===== src/rtl/lp805x_ntcin_pkg.sv =====
// Shared encodings for the new-timer count-pin conditioner: edge-select codes,
// filter FSM states and the edge qualification helper.
package lp805x_ntcin_pkg;

  localparam logic [1:0] LP805X_NTCIN_EDGE_FALL = 2'b00;
  localparam logic [1:0] LP805X_NTCIN_EDGE_RISE = 2'b01;
  localparam logic [1:0] LP805X_NTCIN_EDGE_BOTH = 2'b10;
  localparam logic [1:0] LP805X_NTCIN_EDGE_NONE = 2'b11;

  typedef enum logic {
    ST_STABLE = 1'b0,
    ST_CAND   = 1'b1
  } flt_state_t;

  // rising = new filtered level is 1 (a 0->1 commit)
  function automatic logic edge_qualifies(input logic [1:0] sel, input logic rising);
    logic q;
    q = 1'b0;
    case (sel)
      LP805X_NTCIN_EDGE_FALL: q = ~rising;
      LP805X_NTCIN_EDGE_RISE: q = rising;
      LP805X_NTCIN_EDGE_BOTH: q = 1'b1;
      default:                q = 1'b0;
    endcase
    return q;
  endfunction

endpackage


===== src/rtl/lp805x_ntcin_sync.sv =====
// Reset-valued flop-chain synchroniser for asynchronous port pins.
// SYNC_STAGES must be at least 2.
module lp805x_ntcin_sync #(
  parameter int   SYNC_STAGES = 2,
  parameter logic RST_LVL     = 1'b1
) (
  input  logic clk,
  input  logic rst,
  input  logic i_d,
  output logic o_q
);

  logic [SYNC_STAGES-1:0] r_chain;

  always_ff @(posedge clk) begin
    if (!rst) r_chain <= {SYNC_STAGES{RST_LVL}};
    else      r_chain <= {r_chain[SYNC_STAGES-2:0], i_d};
  end

  assign o_q = r_chain[SYNC_STAGES-1];

endmodule


===== src/rtl/lp805x_ntcin.sv =====
// Count-pin conditioner for the new timer: sync, sampled glitch filter, edge
// select and spaced single-cycle pulses. Glitch counter built only when
// LP805X_NTCIN_GLITCHCNT_EN is defined.
module lp805x_ntcin
  import lp805x_ntcin_pkg::*;
#(
  parameter int   SYNC_STAGES = 2,
  parameter int   SDIV_W      = 8,
  parameter int   FLEN_W      = 4,
  parameter logic RST_LVL     = 1'b1
) (
  input  logic              clk,
  input  logic              rst,
  input  logic              pin_raw,
  input  logic              en,
  input  logic [1:0]        edge_sel,
  input  logic [SDIV_W-1:0] smp_div,
  input  logic [FLEN_W-1:0] flt_len,
  input  logic              ovr_clr,
  output logic              pin_cnt,
  output logic              flt_lvl,
  output logic              ovr,
  output logic [7:0]        glitch_cnt
);

  logic              w_s;
  logic              w_tick;
  logic              w_diff;
  logic [SDIV_W-1:0] r_pcnt;

  flt_state_t        r_state, w_state_nxt;
  logic [FLEN_W-1:0] r_scnt, w_scnt_nxt, w_scnt_inc;
  logic              r_flt_lvl;
  logic              w_commit;
  logic              r_qual;

  logic              r_pin_cnt, w_pin_nxt;
  logic              r_pend, w_pend_nxt;
  logic              w_ovr_set;
  logic              r_ovr;

  lp805x_ntcin_sync #(
    .SYNC_STAGES(SYNC_STAGES),
    .RST_LVL    (RST_LVL)
  ) u_sync (
    .clk(clk),
    .rst(rst),
    .i_d(pin_raw),
    .o_q(w_s)
  );

  // >= lets a smaller smp_div take effect on the very next cycle
  assign w_tick = en & (r_pcnt >= smp_div);
  assign w_diff = (w_s != r_flt_lvl);

  always_ff @(posedge clk) begin
    if (!rst || !en) r_pcnt <= '0;
    else if (w_tick) r_pcnt <= '0;
    else             r_pcnt <= r_pcnt + 1'b1;
  end

  assign w_scnt_inc = r_scnt + 1'b1;

  always_comb begin
    w_state_nxt = r_state;
    w_scnt_nxt  = r_scnt;
    w_commit    = 1'b0;
    if (!en) begin
      w_state_nxt = ST_STABLE;
      w_scnt_nxt  = '0;
    end else if (flt_len == '0) begin
      w_state_nxt = ST_STABLE;
      w_scnt_nxt  = '0;
      w_commit    = w_diff;
    end else begin
      case (r_state)
        ST_STABLE: begin
          if (w_tick && w_diff) begin
            if (flt_len <= FLEN_W'(1)) begin
              w_commit = 1'b1;
            end else begin
              w_state_nxt = ST_CAND;
              w_scnt_nxt  = FLEN_W'(1);
            end
          end
        end
        ST_CAND: begin
          if (w_tick) begin
            if (!w_diff) begin
              w_state_nxt = ST_STABLE;
              w_scnt_nxt  = '0;
            end else if (w_scnt_inc >= flt_len) begin
              w_commit    = 1'b1;
              w_state_nxt = ST_STABLE;
              w_scnt_nxt  = '0;
            end else begin
              w_scnt_nxt  = w_scnt_inc;
            end
          end
        end
        default: begin
          w_state_nxt = ST_STABLE;
          w_scnt_nxt  = '0;
        end
      endcase
    end
  end

  // While disabled the level tracks the pin so re-enabling creates no edge
  always_ff @(posedge clk) begin
    if (!rst) begin
      r_state   <= ST_STABLE;
      r_scnt    <= '0;
      r_flt_lvl <= RST_LVL;
      r_qual    <= 1'b0;
    end else begin
      r_state <= w_state_nxt;
      r_scnt  <= w_scnt_nxt;
      if (!en || w_commit) r_flt_lvl <= w_s;
      r_qual  <= en & w_commit & edge_qualifies(edge_sel, w_s);
    end
  end

  // Handshake-free pulse spacing: one pending slot absorbs an edge that lands
  // while pin_cnt is high; a further edge before it drains is an overrun.
  always_comb begin
    w_pin_nxt  = 1'b0;
    w_pend_nxt = r_pend;
    w_ovr_set  = 1'b0;
    if (!en) begin
      w_pend_nxt = 1'b0;
    end else if (r_pin_cnt) begin
      if (r_qual) begin
        if (r_pend) w_ovr_set  = 1'b1;
        else        w_pend_nxt = 1'b1;
      end
    end else if (r_pend) begin
      w_pin_nxt  = 1'b1;
      w_pend_nxt = 1'b0;
      w_ovr_set  = r_qual;
    end else begin
      w_pin_nxt  = r_qual;
    end
  end

  always_ff @(posedge clk) begin
    if (!rst) begin
      r_pin_cnt <= 1'b0;
      r_pend    <= 1'b0;
      r_ovr     <= 1'b0;
    end else begin
      r_pin_cnt <= w_pin_nxt;
      r_pend    <= w_pend_nxt;
      if (w_ovr_set)    r_ovr <= 1'b1;
      else if (ovr_clr) r_ovr <= 1'b0;
    end
  end

`ifdef LP805X_NTCIN_GLITCHCNT_EN
  logic       w_glitch;
  logic [7:0] r_glitch_cnt;

  assign w_glitch = en & (flt_len != '0) & (r_state == ST_CAND) & w_tick & ~w_diff;

  always_ff @(posedge clk) begin
    if (!rst)                             r_glitch_cnt <= 8'h00;
    else if (ovr_clr)                     r_glitch_cnt <= {7'h00, w_glitch};
    else if (w_glitch && r_glitch_cnt != 8'hFF) r_glitch_cnt <= r_glitch_cnt + 8'h01;
  end

  assign glitch_cnt = r_glitch_cnt;
`else
  assign glitch_cnt = 8'h00;
`endif

  assign pin_cnt = r_pin_cnt;
  assign flt_lvl = r_flt_lvl;
  assign ovr     = r_ovr;

endmodule

===== config.mk =====
export PLATFORM = asap7
export DESIGN_NAME = lp805x_ntcin
export DESIGN_NICKNAME = d
export VERILOG_FILES = /design/src/rtl/lp805x_ntcin_pkg.sv /design/src/rtl/lp805x_ntcin_sync.sv /design/src/rtl/lp805x_ntcin.sv
export SDC_FILE = /design/constraint.sdc
export NUM_CORES = 1
export LEC_CHECK = 0
export ABC_AREA = 0
export BUFFER_PORTS_ARGS = -buffer_cell BUFx2_ASAP7_75t_R
export CAP_MARGIN = 20
export CORE_UTILIZATION = 50
export CORNER = WC
export DETAILED_ROUTE_END_ITERATION = 8
export HOLD_SLACK_MARGIN = 12.0
export PLACE_DENSITY_LB_ADDON = 0.15
export SLEW_MARGIN = 25
export SYNTH_ARGS = -nofsm -noshare
export SYNTH_HDL_FRONTEND = slang
export SYNTH_HIERARCHICAL = 1
export SYNTH_MINIMUM_KEEP_SIZE = 0
export SYNTH_SLANG_ARGS = --single-unit

===== constraint.sdc =====
# times in ps, capacitances in fF
create_clock -name clk -period 630 [get_ports clk]
set_input_delay 63 -clock clk [delete_from_list [all_inputs] [get_ports clk]]
set_output_delay 63 -clock clk [all_outputs]
set_load 3 [all_outputs]

# ---- Word-level counts from Yosys, hierarchy flattened
# Cells that the tools add are included.
dict set report totals {
  register_bits 20
  out_inout_bits 11
  wordCells 70
}
dict set report op_classes {
  n_eq_ne 6
  n_addsub 2
  reduce_logical 13
  order_cmp 3
  bitwise 7
  muxes 30
}
# operator count
set op_table {}
lappend op_table {{$mux 1} 21}
lappend op_table {{$mux 4} 5}
lappend op_table {{$add 8x1->8 const B} 1}
lappend op_table {{$ge 8x8->1} 1}
lappend op_table {{$pmux 4 s2} 1}
lappend op_table {{$ne 2x2->1 const B} 3}
lappend op_table {{$reduce_and 3->1} 2}
lappend op_table {{$reduce_or 3->1} 2}
lappend op_table {{$add 4x1->4 const B} 1}
lappend op_table {{$ge 4x4->1} 1}
lappend op_table {{$le 4x1->1 const B} 1}
lappend op_table {{$logic_not 4->1} 1}
lappend op_table {{$not 1->1} 4}
lappend op_table {{$pmux 1 s2} 2}
lappend op_table {{$and 1x1->1} 3}
lappend op_table {{$pmux 1 s3} 1}
lappend op_table {{$eq 2x1->1 const B} 1}
lappend op_table {{$eq 2x2->1 const B} 1}
lappend op_table {{$logic_not 1->1} 2}
lappend op_table {{$logic_not 2->1} 1}
lappend op_table {{$logic_or 1x1->1} 2}
lappend op_table {{$reduce_bool 2->1} 1}
lappend op_table {{$reduce_or 2->1} 1}
lappend op_table {{$logic_and 1x1->1} 1}
lappend op_table {{$ne 1x1->1} 1}

# ---- Depth between registers and ports, before layout
# Gate-level depths: netlist (run 1).
dict set report depth {
  depth_word 10
  ltp_mapped 7
  mapped_depth_nobuf 6
}

# ---- By module
# The synthesis (run 1) kept the hierarchy.
# mod area_each_um2 cells_each instances
set by_module_without_submodules {}
lappend by_module_without_submodules {lp805x_ntcin 17.438 140 1}
lappend by_module_without_submodules {lp805x_ntcin_sync 0.977 6 1}

# ---- Least setup slack after synthesis (run 1)
# Ideal clock, no wire load.
dict set report synth_timing {
  kind {flip-flop to flip-flop}
  start {reg r_pcnt[0]}
  end {reg r_scnt[1]}
  arrival_time_ps 467.5
  required_ps 601.6
  setup_slack_ps 134.1
  stages_incl_launch_ff 8
  path_cell_list {DFFHQNx1 -> AO222x2 -> OA211x2 -> OA211x2 -> BUFx6f -> AOI211x1 -> AND4x1 -> OA21x2}
}
dict set report synth_between {
  elab_chain_cells 5
  word_cells_on_any_way 6
  classes_between {order compare: 1; eq/ne: 2; bitwise: 1; reduce/logical: 2}
}
# element line
set synth_rtl {}
lappend synth_rtl {{start: declaration} lp805x_ntcin.sv:29} ;# logic [SDIV_W-1:0] r_pcnt;
lappend synth_rtl {{start signal: assignment} lp805x_ntcin.sv:59} ;# else r_pcnt <= r_pcnt + 1'b1;
lappend synth_rtl {{$ge 8x8->1 *} lp805x_ntcin.sv:53} ;# assign w_tick = en & (r_pcnt >= smp_div);
lappend synth_rtl {{$and 1x1->1 *} lp805x_ntcin.sv:53}
lappend synth_rtl {{$logic_and 1x1->1} lp805x_ntcin.sv:78} ;# if (w_tick && w_diff) begin
lappend synth_rtl {{$ne 2x2->1 (no line)} -}
lappend synth_rtl {{$reduce_and 3->1 (no line) *} -}
lappend synth_rtl {{end signal: assignment} lp805x_ntcin.sv:118} ;# r_scnt <= w_scnt_nxt;
lappend synth_rtl {{end: declaration} lp805x_ntcin.sv:32} ;# logic [FLEN_W-1:0] r_scnt, w_scnt_nxt, w_scnt_inc;
# Every way passes the cells marked *; elsewhere a longest branch is shown, timed or not.
# A chain may end at the register's enable or synchronous reset.

# ---- Final worst setup path (run 1)
dict set report layout_timing {
  start {reg r_pcnt[0]}
  end {reg r_scnt[2]}
}
# The elaborated chain is that of the path after synthesis.

==> results of run 1 <==
==> how the worst max path moves through the flow <==
stage / from / end / depth (start not counted)
final: r_pcnt[0]$_SDFF_PP0_ / r_scnt[2]$_SDFFE_PP0P_ / 6
after global placement: r_pcnt[0]$_SDFF_PP0_ / r_scnt[1]$_SDFFE_PP0P_ / 6
after floorplan: r_pcnt[0]$_SDFF_PP0_ / r_scnt[1]$_SDFFE_PP0P_ / 7
after detailed placement: r_pcnt[0]$_SDFF_PP0_ / r_scnt[2]$_SDFFE_PP0P_ / 6
after CTS: r_pcnt[0]$_SDFF_PP0_ / r_scnt[2]$_SDFFE_PP0P_ / 6
after global routing: r_pcnt[0]$_SDFF_PP0_ / r_scnt[2]$_SDFFE_PP0P_ / 6
==> state kept, by name, indices dropped and copies added (netlist names) <==
signal          count
r_state             1
u_sync/r_chain      2
flt_lvl             1
ovr                 1
pin_cnt             1
r_pcnt              8
r_qual              1
r_scnt              4
r_pend              1
==> critical path: cells and delay by family, from the launching register on <==
family | cells | cell delay [ps]
flip-flops | 1 | 112
AND/OR/NAND/NOR | 1 | 63
AO/OA/AOI/OAI | 5 | 319
==> area by class of cell <==
cell class                 count  area share, %
tap                           44           6.07
inverter                      13           2.76
tie                            8           1.66
timing repair buffer          22           7.59
multi-input combinational    102           52.8
sequential                    20           27.6
clock buffer                   4           1.59
==> power by group through the flow <==
| stage | combinational, mW | clock (mW) | sequential [mW] |
|---|---|---|---|
| after floorplan | 0.00589 | 0 | 0.0313 |
| after global placement | 0.00774 | 0 | 0.0313 |
| after detailed placement | 0.00781 | 0 | 0.0313 |
| after CTS | 0.00793 | 0.0156 | 0.0301 |
| after global routing | 0.00830 | 0.0164 | 0.0301 |
| final | 0.00794 | 0.0152 | 0.0300 |
==> cells by family after synthesis <==
group / Yosys count / share of synthesized area [%]
buffers and inverters: 23 / 7.52
flip-flops: 20 / 31.7
adder cells (fa/ha/maj): 1 / 0.713
XOR/XNOR: 8 / 6.97
AND/OR/NAND/NOR: 62 / 32.5
other: 1 / 0.238
AO/OA/AOI/OAI: 31 / 20.4
==> metal layers <==
metal	vias up	GRT usage [%]
M5	0	2.64
M7	-	0
M1	538	-
M2	631	12.3
M6	0	0
M3	37	11.5
M4	18	2.14
==> layout by cell type (no fill, tap or decap), types with 2 or more instances in the layout <==
cell / n
OR2x2: 6
AND4x1: 5
AOI211x1: 2
NOR3x1: 2
NAND2x2: 2
XOR2x2: 3
AND3x1: 9
AO21x1: 5
OAI21x1: 2
OA21x2: 10
XNOR2x2: 5
DFFHQNx1: 20
NAND3x1: 2
AND2x2: 10
TIELOx1: 8
BUFx2: 25
OAI22x1: 2
NAND2x1: 8
OA22x2: 2
OR3x1: 10
INVx1: 12
OA211x2: 2
NOR2x1: 5
==> metrics by stage <==
step | cell area (sq um) | util (%) | power (mW) | hold slack [ps]
after floorplan | 18.7 | - | 0.0372 | 53.4
after global placement | 20.7 | 58.2 | 0.0391 | 74.5
after detailed placement | 20.7 | 58.2 | 0.0391 | 75.4
after CTS | 21.1 | 59.4 | 0.0536 | 17.2
after global routing | 21.1 | 59.4 | 0.0548 | 16.3
final | 21.1 | 59.4 | 0.0532 | 17.9
==> impl_results.md, run 1 <==
* Outcome: finished, final reports clean
* Hold Path Stages at 2
* Worst-path clk slew at around 54 ps
* Yosys warning count at 33
* Top Ports at 30
* Starting Density at 51.7%
* Pin count of the biggest net entering global routing at 12
* Rel. slew slack at 49.2%
* Worst path required time at 680 ps
* Switching power at 0.0134 mW
* Synth top area share at between 30% and 40%
* Syn_area_per_cell at 0.126 sq um
* Most common cell in the netlist: DFFHQNx1
* DR WL/cell at 1.37 microns
* RR Endpoint: r_scnt[2]$_SDFFE_PP0P_
* Critical register-to-register path startpoint: r_pcnt[0]$_SDFF_PP0_
* Int Pwr at 0.0395 mW
* CP arrival at 564 ps
* Routability congestion estimate at 0.492
* TritonCTS Sinks at 20
* DR WL M4 at 17 microns
* Critical setup path kind: reg -> reg
* Critical path's largest stage delay at ~110 ps
* First DRT Iteration DRCs at 18
* Synth Flop Type: DFFHQNx1
* Reg power frac at a little under three fifths
* Setup WS post-layout at 116 ps
* Port bufs at 21
* Period Utilization, post-route at 81.6%
* Synthesized flop and latch total at 20
* Top cells by area, synth: DFFHQNx1 (32%), OA21x2 (5.5%), AND2x2 (4.8%), OR3x1 (4.8%), XNOR2x2 (4.4%)
* # placed instances at 208
* Post-synthesis cell area at 18.4 sq um
* Final nets at 189
* Depth of the CTS H-tree at 1
* Cell Chain, Critical Path: AO222x2, OA211x2, OA211x2, AOI211x1, AND4x1, OA21x2
* CP endpoint kind: flop
* Routed via count at approximately 1.2k
* Sequential share of the synthesized area at 31.7%
* CTS resizes at 0
* Clock network fraction of design power at 28.6%
* Max Transition Viols Final at 0
* GR Util All Layers at 5.83%
* Die Area at 65.1 sq um
* Number of setup violations in the final report at 0
* Setup tns final at 0 ps
* Worst-case reg-to-reg path depth at 6
* Clock Tree Buf Depth at 2
* R2R Setup Slk at roughly 120 ps
* Worst Hold Endpoint: u_sync/r_chain[0]$_SDFF_PN1_
* Vias in the first global route at 1,273
* Routed WL at 292 microns
* Row count at 22
* Root buffer selected by CTS: BUFx2
* Worst skew pair latency at 69 ps
* Via density at 5.75
* Async set or reset register ratio after synthesis at 0%
* Congestion Overflow GR at 0
* DRT antenna net count at 0
* Combinational power share at between 10 and 15%
* Postcts setup bufs at 0
* Antenna diodes at 0
* Dpl ws at 124 ps
* Leakage at approximately 250 nW
* CTS tree: built
* Remaining DRCs at 0
* Die Ht at 8.07 microns
* Finished Layout Cells at 213
* Switching Fraction at 25.2%
* M3 Wirelength at 134 microns
* Hold Crit Start: rst
* Most common cell on crit path: OA211x2
* Clock Skew at 5.84 ps
* Peak VDD IR at 0.858 mV
* Least-Margin Pin Slew at 163 ps
* Sequential cell area at ~5.8 sq um
* CP Max Fanout at 8
* Die width at between 8 and 9 microns
* Unrepaired setup endpoints after global routing: no
* Max layer used: M5
* Cts hold-fix bufs at 1
* First-pass GRT wire length at just over 500 microns
* Final hold violations at 0
* Area grow syn2layout at 14.8%
* Multi-input logic area at 11.2 sq um
* DRT M2 WL at 125 microns
* Pre-antenna DRT Iters at 2
* Hold Crit Class: in -> reg
* Total CTS buffers at 3
* Power per cell area at 2520 nW/um^2
* Fmax at 1950 MHz
* Fill count at 214
* Period minus WS final at 514 ps
* Core ar. at 35.6 sq um
* Post-synth cell types at 35
* Share of cells above drive strength 1 at 42.0%
* Post-synth top cells: DFFHQNx1 (20), INVx1 (12), AND2x2 (10), OA21x2 (10), OR3x1 (10)
* Max cap viols at 0
* CP Launch Type: flop
* DP HPWL at approximately 240 microns
* Cells after synthesis at 146
* Cell taking the most area after synthesis: DFFHQNx1
* CP max-delay cell: DFFHQNx1
No activity file was read; power rests on OpenSTA's default activity.
==> inputs of run 2 (changes only) <==
--- a/config.mk
+++ b/config.mk
@@ -8,7 +8,7 @@
 export ABC_AREA = 0
 export BUFFER_PORTS_ARGS = -buffer_cell BUFx2_ASAP7_75t_R
 export CAP_MARGIN = 20
-export CORE_UTILIZATION = 50
+export CORE_UTILIZATION = 49
 export CORNER = WC
 export DETAILED_ROUTE_END_ITERATION = 8
 export HOLD_SLACK_MARGIN = 12.0
==> constraint.sdc (replaced) <==
# times in ps, capacitances in fF
create_clock -name clk -period 450 [get_ports clk]
set_input_delay 45 -clock clk [delete_from_list [all_inputs] [get_ports clk]]
set_output_delay 45 -clock clk [all_outputs]
set_load 3 [all_outputs]
==> run 2 against run 1 <==
Net effect: power up 38%; via count grew 12%; sequential share of layout area is 1.9 points lower; combinational power increased by 54%; register-to-register slack lost 110 ps; die area rose by 1.5%; final area up 7.5%; clock power up 28%; final cell count up 9.9%; sequential cell count did not move; critical path type unchanged; largest power group unchanged.
==> impl_results.md, run 2 (same netlist as run 1, synthesis figures left out) <==
* Outcome: finished, final reports clean
* Top Ports at 30
* Period minus WS final at 443 ps
* TritonCTS Sinks at 20
* Worst-path clk slew at 59 ps
* Switching Fraction at roughly a quarter
* Int Pwr at 0.0536 mW
* Multi-input logic area at 11.2 sq um
* Remaining DRCs at 0
* Rel. slew slack at 76.4%
* Leakage at 285 nW
* Max Transition Viols Final at 0
* Worst skew pair latency at between 70 and 80 ps
* Pre-antenna DRT Iters at 2
* Power per cell area at roughly 3200 nW/um^2
* Fill count at about 210
* DR WL M4 at 30 microns
* Dpl ws at around 6.1 ps
* Area grow syn2layout at 23.4%
* CP endpoint kind: flop
* First-pass GRT wire length at 562 microns
* Pin count of the biggest net entering global routing at 13
* Switching power at 0.0196 mW
* Power consumption at 0.0735 mW
* First DRT Iteration DRCs at 26
* Starting Density at about half
* DRT antenna net count at 0
* Hold Path Stages at 3
* Vias in the first global route at 1,399
* Reg power frac at 56.9%
* # placed instances at 223
* Largest registers: r_pcnt: 8 flops, r_scnt: 4 flops, u_sync/r_chain: 2 flops
* Die Ht at 8.13 microns
* Number of setup violations in the final report at 0
* Max layer used: M5
* CP arrival at ~500 ps
* Max cap viols at 0
* Max reg flops at 8
* Sequential cell area at 5.83 sq um
* Period Utilization, post-route at 98.4%
* Share of cells above drive strength 1 at 48.4%
* Routability congestion estimate at 0.520
* Largest Register: r_pcnt
* Unrepaired setup endpoints after global routing: no
* Most common cell after layout, fill and taps aside: BUFx2
* Hold Crit Class: in -> reg
* Total CTS buffers at 3
* Worst-case reg-to-reg path depth at 7
* Routed via count at 1,370
* Clock network fraction of design power at 26.5%
* CTS tree: built
* Peak VDD IR at ~1.5 mV
* Die Area at between 60 and 70 sq um
* CP Launch Type: flop
* Depth of the CTS H-tree at 1
* Root buffer selected by CTS: BUFx2
* M3 Wirelength at 151 microns
* Routed WL at 325 microns
* Setup WS post-layout at approximately 7.0 ps
* Combinational power share at 16.6%
* Final hold violations at 0
* Fmax at 2260 MHz
* DP HPWL at 263 microns
* Congestion Overflow GR at 0
* Via density at 5.85
* CP Max Fanout at 4
* Clock Skew at 8.03 ps
* Final nets at 210
* Port bufs at 21
* Post-DP Area at 21.8 sq um
* Antenna diodes at 0
* Fin area at 22.7 sq um
* DRT M2 WL at approximately 130 microns
* Core ar. at 36.2 sq um
* GR Util All Layers at 6.52%
* Commonest non-fill, non-tap cells in the layout: BUFx2 (43), DFFHQNx1 (20), INVx1 (12)
* Clock Tree Buf Depth at 2
* Worst path required time at slightly above 500 ps
* Finished Layout Cells at 234
* DR WL/cell at 1.39 microns
* Die width at roughly 8.1 microns
* Least-Margin Pin Slew at 75.6 ps
* Critical setup path kind: reg -> reg
* Row count at 22
-- run 2: cell types whose count changed in the layout (fill, tap and decap cells not counted) --
cell	previous run	this run
BUFx2	25	43
BUFx3	0	2
BUFx4f	1	0
BUFx6f	0	1
INVx3	0	1
-- run 2: worst paths after layout --
kind	from	endpoint	slack (ps)
min	rst	u_sync/r_chain[1]$_SDFF_PN1_	21
min reg2reg	u_sync/r_chain[0]$_SDFF_PN1_	u_sync/r_chain[1]$_SDFF_PN1_	74
max reg2reg	r_pcnt[2]$_SDFF_PP0_	r_qual$_SDFF_PN0_	7
max	r_pcnt[2]$_SDFF_PP0_	r_qual$_SDFF_PN0_	7
-- run 2: cell type report --
type / instances / area share (%)
clock buffers: 3 / 0.962
clock inverters: 1 / 0.321
inverters: 13 / 2.57
multi-input cells: 102 / 49.1
flip-flops and latches: 20 / 25.7
well taps: 44 / 5.64
tie cells: 8 / 1.54
repair buffers: 43 / 14.2
-- run 2: metrics by stage --
stage / TNS, ps / hold slack (ps) / utilization [%]
after floorplan: -168 / 35.4 / -
after global placement: 0 / 74.2 / 60.2
after detailed placement: 0 / 74.9 / 60.2
after CTS: 0 / 21.2 / 62.4
after global routing: 0 / 17.8 / 62.7
final: 0 / 21.3 / 62.7
-- run 2: what timing repair did --
item | 4_1_cts | 5_1_grt
resized for setup | 0 | 2
setup endpoints to repair | 2 | 3
pin swaps | 1 | 0
hold buffers | 5 | 0
hold endpoints to repair | 6 | 0
setup buffers | 1 | 1
-- run 2: routing by layer --
layer  track usage, %  vias up
M1                  -      580
M4               2.50       16
M3               12.8       79
M7                  0        -
M2               13.4      695
M6                  0        0
M5               3.21        0
-- run 2: worst max-delay path, cell delays in order (launching register included) --
cell and delay [ps]:
DFFHQNx1 98, AO222x2 69, OA211x2 56, OA211x2 53
BUFx2 43, NOR2x1 20, AO21x1 28, AND5x1 60
-- run 2: power by group through the flow --
stage	Combinational, mW	Clock [mW]	Sequential (mW)
2_1_floorplan	0.00816	0	0.0438
5_1_grt	0.0128	0.0215	0.0419
3_5_place_dp	0.0115	0	0.0436
6_report	0.0122	0.0195	0.0418
4_1_cts	0.0122	0.0200	0.0418
3_3_place_gp	0.0114	0	0.0436
